**src/rtl/alu_pkg.sv**
```systemverilog
// Shared types for the ALU arbiter: request op codes, ALU control codes
// and FSM states.
package alu_pkg;

    localparam int W = 16;

    typedef enum logic [1:0] {
        OP_ADD  = 2'b00,
        OP_SUB  = 2'b01,
        OP_SLT  = 2'b10,
        OP_RSVD = 2'b11
    } op_e;

    localparam logic [3:0] ALU_CTRL_ADD = 4'b0010;
    localparam logic [3:0] ALU_CTRL_SUB = 4'b0110;
    localparam logic [3:0] ALU_CTRL_SLT = 4'b0111;
    localparam logic [3:0] ALU_CTRL_NOP = 4'b0000;

    typedef enum logic [1:0] {
        ST_IDLE = 2'b00,
        ST_EXEC = 2'b01,
        ST_RESP = 2'b10
    } state_e;

    // Map a request op onto the ALU control code; reserved ops drive NOP.
    function automatic logic [3:0] ctrl_of(input op_e op);
        case (op)
            OP_ADD:  ctrl_of = ALU_CTRL_ADD;
            OP_SUB:  ctrl_of = ALU_CTRL_SUB;
            OP_SLT:  ctrl_of = ALU_CTRL_SLT;
            default: ctrl_of = ALU_CTRL_NOP;
        endcase
    endfunction

endpackage

```
**src/rtl/rr_arb2.sv**
```systemverilog
// Two-way round-robin grant. A lone valid always wins; with both valid the
// requester that did not win last time gets the grant. Purely combinational.
module rr_arb2 (
    input  logic [1:0] valid,
    input  logic       last_grant,
    output logic [1:0] grant
);

    // One-hot grant from the valids and the previous winner's id.
    always_comb begin
        grant = 2'b00;
        case (valid)
            2'b01:   grant = 2'b01;
            2'b10:   grant = 2'b10;
            2'b11:   grant = last_grant ? 2'b01 : 2'b10;
            default: grant = 2'b00;
        endcase
    end

endmodule

```
**src/rtl/alu_arbiter.sv**
```systemverilog
// Shares one combinational ALU between two requesters. A request is accepted
// in IDLE, its operands drive the ALU for one EXEC cycle, and the registered
// result is held in RESP until the granted requester takes it.
module alu_arbiter
    import alu_pkg::*;
(
    input  logic         clk,
    input  logic         rst_n,
    input  logic         r0_valid,
    output logic         r0_ready,
    input  logic [1:0]   r0_op,
    input  logic [W-1:0] r0_a,
    input  logic [W-1:0] r0_b,
    input  logic         r1_valid,
    output logic         r1_ready,
    input  logic [1:0]   r1_op,
    input  logic [W-1:0] r1_a,
    input  logic [W-1:0] r1_b,
    output logic [1:0]   rsp_valid,
    input  logic [1:0]   rsp_ready,
    output logic [W-1:0] rsp_data,
    output logic         rsp_err,
    output logic [W-1:0] alu_src1,
    output logic [W-1:0] alu_src2,
    output logic [3:0]   alu_ctrl,
    input  logic [W-1:0] alu_result
);

    state_e         state_q, state_d;
    logic           last_grant_q;
    logic [1:0]     grant;
    logic           hs;
    logic           id_q;
    op_e            op_q;
    logic [W-1:0]   a_q, b_q;
    logic [W-1:0]   rsp_data_q;
    logic           rsp_err_q;

    rr_arb2 u_arb (
        .valid      ({r1_valid, r0_valid}),
        .last_grant (last_grant_q),
        .grant      (grant)
    );

    // grant is only non-zero when the granted requester is valid
    assign hs = (state_q == ST_IDLE) && (grant != 2'b00);

    // FSM state register
    always_ff @(posedge clk or negedge rst_n) begin
        if (!rst_n) state_q <= ST_IDLE;
        else        state_q <= state_d;
    end

    // FSM next state: EXEC lasts one cycle, RESP waits on the granted rsp_ready
    always_comb begin
        state_d = state_q;
        case (state_q)
            ST_IDLE: if (hs)            state_d = ST_EXEC;
            ST_EXEC:                    state_d = ST_RESP;
            ST_RESP: if (rsp_ready[id_q]) state_d = ST_IDLE;
            default:                    state_d = ST_IDLE;
        endcase
    end

    // FSM outputs: request ready, response valid, ALU control
    always_comb begin
        r0_ready  = (state_q == ST_IDLE) && grant[0];
        r1_ready  = (state_q == ST_IDLE) && grant[1];
        rsp_valid = 2'b00;
        alu_ctrl  = ALU_CTRL_NOP;
        if (state_q == ST_RESP) rsp_valid[id_q] = 1'b1;
        if (state_q == ST_EXEC) alu_ctrl = ctrl_of(op_q);
    end

    // Capture the winning request and remember who won for round-robin
    always_ff @(posedge clk or negedge rst_n) begin
        if (!rst_n) begin
            last_grant_q <= 1'b1;
            id_q         <= 1'b0;
            op_q         <= OP_ADD;
            a_q          <= '0;
            b_q          <= '0;
        end else if (hs) begin
            last_grant_q <= grant[1];
            id_q         <= grant[1];
            op_q         <= grant[1] ? op_e'(r1_op) : op_e'(r0_op);
            a_q          <= grant[1] ? r1_a : r0_a;
            b_q          <= grant[1] ? r1_b : r0_b;
        end
    end

    // Register the ALU result at the end of EXEC; reserved ops return 0 + err
    always_ff @(posedge clk or negedge rst_n) begin
        if (!rst_n) begin
            rsp_data_q <= '0;
            rsp_err_q  <= 1'b0;
        end else if (state_q == ST_EXEC) begin
            rsp_data_q <= (op_q == OP_RSVD) ? '0 : alu_result;
            rsp_err_q  <= (op_q == OP_RSVD);
        end
    end

    assign rsp_data = rsp_data_q;
    assign rsp_err  = rsp_err_q;
    assign alu_src1 = a_q;
    assign alu_src2 = b_q;

endmodule
```
**config.mk**
```make
export PLATFORM = ihp-sg13g2
export DESIGN_NAME = alu_arbiter
export DESIGN_NICKNAME = d
export VERILOG_FILES = /design/src/rtl/alu_pkg.sv /design/src/rtl/rr_arb2.sv /design/src/rtl/alu_arbiter.sv
export SDC_FILE = /design/constraint.sdc
export NUM_CORES = 1
export LEC_CHECK = 0
export BUFFER_PORTS_ARGS = -buffer_cell sg13g2_buf_4
export CAP_MARGIN = 0
export CORE_UTILIZATION = 35
export CTS_CLUSTER_SIZE = 8
export DETAILED_ROUTE_END_ITERATION = 8
export HOLD_SLACK_MARGIN = 0.02
export SLEW_MARGIN = 25
export SYNTH_ARGS = -nofsm -noshare
export SYNTH_HDL_FRONTEND = slang
export SYNTH_SLANG_ARGS = --single-unit
export TNS_END_PERCENT = 1
```
**constraint.sdc**
```tcl
create_clock -name clk -period 1 [get_ports clk]
set_input_delay 0 -clock clk [delete_from_list [all_inputs] [get_ports clk]]
set_output_delay 0 -clock clk [all_outputs]
set_load 0.01 [all_outputs]
```
# Word-level counts from Yosys, hierarchy flattened

Cells that the tools add are included.

Register bits after elaboration: 55
Output and inout port bits: 57
Word-level logic and storage cells: 44

Order comparisons: 2
Equality and inequality tests: 10
Multiplexer cells: 16
Reductions and logical operators: 8

Operators with widths:

| operator                                             | number |
|---|---|
| two-way mux 16 bit                                   | 3 |
| one-hot mux 2 bit (3 select lines)                   | 2 |
| equality test 2 bit (second input constant)          | 5 |
| two-way mux 2 bit                                    | 5 |
| one-hot mux 3 bit (3 select lines)                   | 1 |
| equality test 2 x 1 -> 1 bit (second input constant) | 3 |
| logical AND 1 bit                                    | 4 |
| zero test 2 bit                                      | 2 |
| inequality test 2 bit (second input constant)        | 2 |
| two-way mux 1 bit                                    | 3 |
| two-way mux 3 bit                                    | 1 |
| < comparator 1 x 2 -> 1 bit (second input constant)  | 1 |
| AND reduction 2 bit                                  | 1 |
| nonzero test 2 bit                                   | 1 |
| demux 1 bit (select 1 bit)                           | 1 |
| >= comparator 1 bit (second input constant)          | 1 |

# Longest topological paths before layout

Gate-level depths: netlist (run 1).

Word-level depth: 6
Depth in mapped cells: 6

# Hierarchy

From an unflattened synthesis (run 1), not the netlist that was laid out.

Cells, all modules: 253
Area total of the unflattened synthesis: 4766.4 µm²

Modules (own cells, without submodules):

| module      | instances | cells each | area each (µm²) |
|---|---|---|---|
| alu_arbiter | 1         | 249        | 4733.8 |
| rr_arb2     | 1         | 4          | 32.7 |

# Worst setup path before layout (run 1)

Ideal clock, no wire load.

Path kind: flip-flop to flip-flop
Start point: register state_q[1]
End point: register a_q[11], in the netlist alu_src1[11]
Arrival time: 0.638 ns
Data required time: 0.878 ns
Path slack: 0.240 ns
Cell stages (with the launch flop): 6
Clock period less this slack: 0.760 ns
Path through: dfrbpq_1 nor2_1 buf_4 buf_2 nand4_1 nand3_1

Longest elaborated chain between the ends: 2

Ends and longest elaborated chain:

| item                   | line              | source |
|---|---|---|
| start, declared        | alu_arbiter.sv:29 | `state_e state_q, state_d;` |
| start signal, assigned | alu_arbiter.sv:51 | `else state_q <= state_d;` |
| zero test 2 bit        | alu_arbiter.sv:46 | `assign hs = (state_q == ST_IDLE) && (grant != 2'b00);` |
| logical AND 1 bit      | alu_arbiter.sv:46 |  |
| end signal, assigned   | alu_arbiter.sv:87 | `a_q <= grant[1] ? r1_a : r0_a;` |
| end, declared          | alu_arbiter.sv:35 | `logic [W-1:0] a_q, b_q;` |

Every way passes these cells.
A chain may end at the register's enable or synchronous reset.

# Worst setup path after layout (run 1)

Start point: register state_q[1]
End point: register rsp_data_q[3], in the netlist rsp_data[3]

Longest elaborated chain between the ends: 1

Ends and longest elaborated chain:

| item                         | line              | source |
|---|---|---|
| equality test 2 x 1 -> 1 bit | alu_arbiter.sv:97 | `end else if (state_q == ST_EXEC) begin` |
| end signal, assigned         | alu_arbiter.sv:98 | `rsp_data_q <= (op_q == OP_RSVD) ? '0 : alu_result;` |
| end, declared                | alu_arbiter.sv:36 | `logic [W-1:0] rsp_data_q;` |

Every way passes these cells.

==> impl_results.md, run 1 <==
- Hold violation total from the final report: 0
- Syn Std Cell Area: 5130 µm²
- Post-synthesis sequential area ratio: 52.6%
- Die height: 156 µm
- Worst hold path stage count: 3
- Max Fclk: 1090 MHz
- P_int: 6950 µW
- Die X: 156 µm
- Sw Pwr: 2860 µW
- Core region area: 14,100 µm²
- Antenna-violating nets left: 0
- Cell taking the most area after synthesis: dfrbpq_1
- Unrepaired setup endpoints after global routing: true
- Critical Path RT: 1.09 ns
- HP Class: input port to register
- HP Start: rsp_ready[0]
- Tmin final: 0.919 ns
- Initial DRT Pass Iterations: 5
- Proportion of layout cells with a drive suffix above 1: 32.1%
- Clk pwr share: 8.2%
- Initial antenna violation count: 0
- Global route overflow: 0
- Run status: finished, final reports clean
- Max FO, Critical Path: 8
- Crit start category: register
- Area Overhead vs Synth: 73.1%
- Max-fanout violation count: 0
- Max Transition Viols Final: 0
- Maximum VDD drop: 0.0210 V
- Post-Syn Area per Cell: 17.0 µm²
- Post-Syn Instances: 301
- Hold Path Sink: state_q[1]$_DFFE_PN0P_
- Setup CP Type: register to register
- Tap cells: 0
- Worst slew pin tran: 0.223 ns
- Seq pwr share: 49.5%
- Reg2Reg Launch Point: state_q[1]$_DFFE_PN0P_
- Power share of the combinational group: 42.3%
- R2R depth: 4
- Clk pin slew, worst setup/hold paths: 0.05 ns
- Num rows: 31
- CP endpoint kind: register
- Final Skew: 0.00541 ns
- Flops & latches, synth: 55
- Vias: 3,343
- Distinct cell type count of the synthesized netlist: 22
- Initial Utilization: 36.3%
- Fill cells: 669
- Worst hold slack: 0.0361 ns
- Routed len/inst: 28.3 µm
- Global-route wire length before repair: 24,200 µm
- Pwr Total: 9810 µW
- Fin nets: 664
- Worst Path Arrival: 1.01 ns
- H-tree depth: 3
- Most used DFF post-synth: dfrbpq_1
- DIE AREA: 24,300 µm²
- Final count of negative-setup-slack endpoints: 0
- Largest net degree at the start of global routing: 9
- Relative slew slack: 91.1%
- Gpl congestion: 0.579
- FF-to-FF setup slack: 0.08 ns
- CTS Sinks: 55
- Share of the synthesized area in the top cell type: 52.6%
- PD cells: 1100 nW/µm²
- ANT cells: 0
- Port-buffer cells: 145
- Num CTS Buffers: 9
- Post-Syn Nets: 391
- Commonest non-fill, non-tap cell in the layout: buf_4
- Initial DRC Count: 331
- Overall routing resource usage: 8.86%
- I/O pin cnt: 147
- Crit share post-route: 91.9%
- Final WL: 16,200 µm
- CTS Buffer Depth: 2
- Insertion delay to the later sink of the worst-skew pair: 0.24 ns
- TritonCTS clock tree: built
- Most frequent cells in the layout: buf_4, dlygate4sd3_1, nand4_1, dfrbpq_1, o21ai_1
- Vias in the first global route: 3,435
- Leak pwr: 0.426 µW
- Dpl hpwl: 11,800 µm
- Max-cap violations: 0
- Post-route DRC: 0
- Root buffer cell: buf_4
- Ranking of synthesized cells by area: dfrbpq_1, nand4_1, o21ai_1
- DR vias/cell: 5.83
- Synth warn: 1
- Net Sw Frac: 29.1%
- R2r endpoint: rsp_data[3]$_DFFE_PN0P_
## power groups by stage
| stage | sequential, µW | combinational [µW] | clock, µW |
|---|---|---|---|
| global route | 4940 | 4500 | 911 |
| CTS | 4840 | 4000 | 837 |
| global placement | 4860 | 3690 | 0 |
| detailed placement | 4890 | 3750 | 0 |
| finish | 4850 | 4140 | 808 |
| floorplan | 4960 | 1790 | 0 |
## cell usage after synthesis, types with 4 or more instances
cell,n
buf_8,9
buf_2,9
nand3_1,34
nand2_1,16
inv_1,21
nand2b_1,4
dfrbpq_1,55
nand4_1,68
buf_4,8
buf_1,9
o21ai_1,51
nor2_1,4
## cell type report
type	count	area (µm²)	area share [%]
repair buffers	297	4070	45.9
flip-flops and latches	55	2700	30.4
multi-input cells	189	1850	20.8
clock buffers	9	131	1.47
inverters	21	114	1.29
tie cells	1	7.26	0.0818
clock inverters	1	5.44	0.0613
## timing repair
action / in CTS / in global routing
gates resized for setup: 1 / 16
hold buffers: 85 / 1
setup buffers: 2 / 0
endpoints found under the setup margin: 1 / 33
endpoints found under the hold margin: 54 / 1
pin swaps: 0 / 1
cloned: 0 / 0
## metrics by stage
step,cells,util [%],TNS [ns],instance area [µm²],setup WS (ns)
4_1_cts,572,62.3,0,8800,0.0000493
3_3_place_gp,475,51.4,0,7260,0.0651
3_5_place_dp,475,51.4,0,7260,0.0245
5_1_grt,573,62.9,-0.00208,8870,-0.00208
6_report,573,62.9,0,8870,0.0808
2_1_floorplan,301,-,0,5130,0.240
## worst max-delay path by stage
stage                                        start  cells past startpoint  slack (ns)                        to
after global routing        state_q[1]$_DFFE_PN0P_                      4      -0.002               alu_ctrl[0]
after CTS                 last_grant_q$_DFFE_PN1P_                      5     0.00005                  r1_ready
after detailed placement    state_q[1]$_DFFE_PN0P_                      4        0.02   alu_src2[7]$_DFFE_PN0P_
after global placement      state_q[1]$_DFFE_PN0P_                      4        0.07   alu_src2[7]$_DFFE_PN0P_
after floorplan             state_q[1]$_DFFE_PN0P_                      5        0.24  alu_src1[11]$_DFFE_PN0P_
final                       state_q[1]$_DFFE_PN0P_                      4        0.08   rsp_data[3]$_DFFE_PN0P_
## state kept, by name (all words and copies together), names as in the netlist
register / count
alu_src1: 16
last_grant_q: 1
id_q: 1
alu_src2: 16
state_q: 2
rsp_data: 16
rsp_err: 1
op_q: 2
## logic make-up (layout without fill, tap and decap cells)
| logic type | count (synthesis) | count (layout) | share of synthesized area (%) |
|---|---|---|---|
| multiplexers | 1 | 1 | 0.354 |
| flip-flops | 55 | 55 | 52.6 |
| other | 1 | 1 | 0.142 |
| XOR/XNOR | 1 | 1 | 0.283 |
| AO/OA/AOI/OAI | 55 | 55 | 9.88 |
| buffers and inverters | 56 | 328 | 11.5 |
| AND/OR/NAND/NOR | 132 | 132 | 25.3 |
## critical path, stage by stage, from the launching register on
cell,delay (ns)
dfrbpq_2,0.20
nand2b_1,0.10
a21o_2,0.18
buf_1,0.16
o21ai_1,0.13
## routing by layer
layer	track usage (%)	wire length, µm
Metal4	0	643
Metal3	13.1	6870
Metal5	0	0
Metal2	23.5	8670
Power figures use the tool's default switching activity.
==> run 2, diff against run 1 <==
- CORE_ASPECT_RATIO: default -> 0.75
==> run 2 against run 1 <==
  * Routed wire length fell by 8.0%
  * Die area rose by 0.36%
  * Via count fell by 6.8%
==> impl_results.md, run 2 (same netlist as run 1, synthesis figures left out) <==
- Run status: finished, final reports clean
- Worst hold path stage count: 3
- Initial antenna violation count: 0
- Largest net degree at the start of global routing: 9
- R2R depth: 5
- Routed len/inst: 28.0 µm
- Fin nets: 622
- I/O pin cnt: 147
- Antenna-violating nets left: 0
- Die height: 140 µm
- DIE AREA: 24,400 µm²
- CP endpoint kind: output port
- Leak pwr: 0.449 µW
- Vias: 3,115
- Hold violation total from the final report: 0
- DR vias/cell: 5.87
- Global route overflow: 0
- Overall routing resource usage: 8.18%
- Max-fanout violation count: 0
- Top cell by count, worst path: buf_8
- Maximum VDD drop: 0.0111 V
- Tap cells: 0
- Max Fclk: 1070 MHz
- Critical Path RT: 1.00 ns
- Final Skew: 0.00303 ns
- Worst Path Arrival: 0.93 ns
- Max-cap violations: 0
- Max Transition Viols Final: 0
- ANT cells: 0
- Vias in the first global route: 3,309
- Crit start category: register
- Crit share post-route: 93.2%
- Pwr Total: 10,100 µW
- Global-route wire length before repair: 22,800 µm
- CTS Buffer Depth: 2
- TritonCTS clock tree: built
- Num rows: 27
- Max FO, Critical Path: 8
- FF-to-FF setup slack: 0.07 ns
- Fill cells: 738
- Proportion of layout cells with a drive suffix above 1: 34.3%
- Final WL: 14,900 µm
- Relative slew slack: 91.1%
- Initial Utilization: 36.1%
- Unrepaired setup endpoints after global routing: false
- Post-route DRC: 0
- CTS Sinks: 55
- Insertion delay to the later sink of the worst-skew pair: 0.18 ns
- PD cells: 1220 nW/µm²
- Root buffer cell: buf_8
- H-tree depth: 3
- WP buf/inv: 4
- Core region area: 14,200 µm²
- Final count of negative-setup-slack endpoints: 0
- CP Depth: 6
- CP max-delay cell: dfrbpq_2
- Most frequent cells in the layout: buf_4, nand4_1, dfrbpq_1, o21ai_1, buf_1
- Sum Neg Setup Slack: 0 ns
- HP Class: input port to register
- Num CTS Buffers: 9
- Die X: 175 µm
- Clk pin slew, worst setup/hold paths: 0.03 ns
- Gpl congestion: 0.557
- Initial DRT Pass Iterations: 4
- Worst slew pin tran: 0.223 ns
- CP delay by family, top: buffers and inverters
- Initial DRC Count: 220
- Area Overhead vs Synth: 62.5%
- Setup Fix Bufs, Post-CTS: 0
- Dpl hpwl: 12,000 µm
- Commonest non-fill, non-tap cell in the layout: buf_4
- Port-buffer cells: 145
- Setup CP Type: register to output port
- Tmin final: 0.932 ns
- Critical Path, Cell by Cell: nor2_2 > buf_8 > buf_8 > buf_2 > and3_1 > buf_4
- Max incr delay on CP: 0.19 ns
## run 2: layout make-up
cell class	instances	area [µm²]	share of cell area, %
clock buffers	9	212	2.55
tie cells	1	7.26	0.0871
repair buffers	255	3440	41.3
flip-flops and latches	55	2700	32.4
multi-input cells	189	1850	22.2
clock inverters	1	5.44	0.0654
inverters	21	114	1.37
## run 2: report_power, final
part	total (µW)	switching (µW)	internal, µW
Clock	1180	511	665
Sequential	4880	416	4460
Combinational	4070	1910	2160
Total	10100	2840	7290
## run 2: what timing repair did
item | in CTS | in global routing
pin swaps | 0 | 1
endpoints found under the setup margin | 2 | 7
resized for setup | 2 | 8
hold endpoints to repair | 38 | 2
hold buffers | 42 | 2
## run 2: per-layer routing
| layer | wire length, µm | track usage [%] | up-vias | share of wire (%) |
|---|---|---|---|---|
| Metal2 | 7280 | 19.1 | 1440 | 49 |
| Metal5 | 0 | 0 | - | 0 |
| Metal1 | - | - | 1606 | - |
| Metal3 | 7320 | 14.2 | 69 | 49 |
| Metal4 | 289 | 0 | 0 | 1.9 |
## run 2: final timing paths
| kind | from | end |
|---|---|---|
| setup reg to reg | state_q[0]$_DFFE_PN0P_ | alu_src2[13]$_DFFE_PN0P_ |
| hold / removal | r1_a[6] | alu_src1[6]$_DFFE_PN0P_ |
| hold reg to reg | rsp_data[6]$_DFFE_PN0P_ | rsp_data[6]$_DFFE_PN0P_ |
| min in group asynchronous | rst_n | rsp_data[8]$_DFFE_PN0P_ |
| setup / recovery | state_q[0]$_DFFE_PN0P_ | r1_ready |
| max in group asynchronous | rst_n | alu_src2[4]$_DFFE_PN0P_ |
## run 2: worst min-delay path, stage by stage
cell and delay [ns]:
buf_4 0.06, nand4_1 0.04, nand3_1 0.06
## run 2: through the flow
stage / instance area (µm²) / worst slack, ns / util (%) / std cells / hold WS [ns]
2_1_floorplan: 5130 / 0.240 / - / 301 / 0.0970
3_3_place_gp: 7360 / 0.0729 / 51.8 / 477 / 0.179
3_5_place_dp: 7360 / 0.0235 / 51.8 / 477 / 0.180
4_1_cts: 8260 / 0.00807 / 58.2 / 529 / 0.0208
5_1_grt: 8330 / 0.00556 / 58.6 / 531 / 0.0236
6_report: 8330 / 0.0682 / 58.6 / 531 / 0.0262
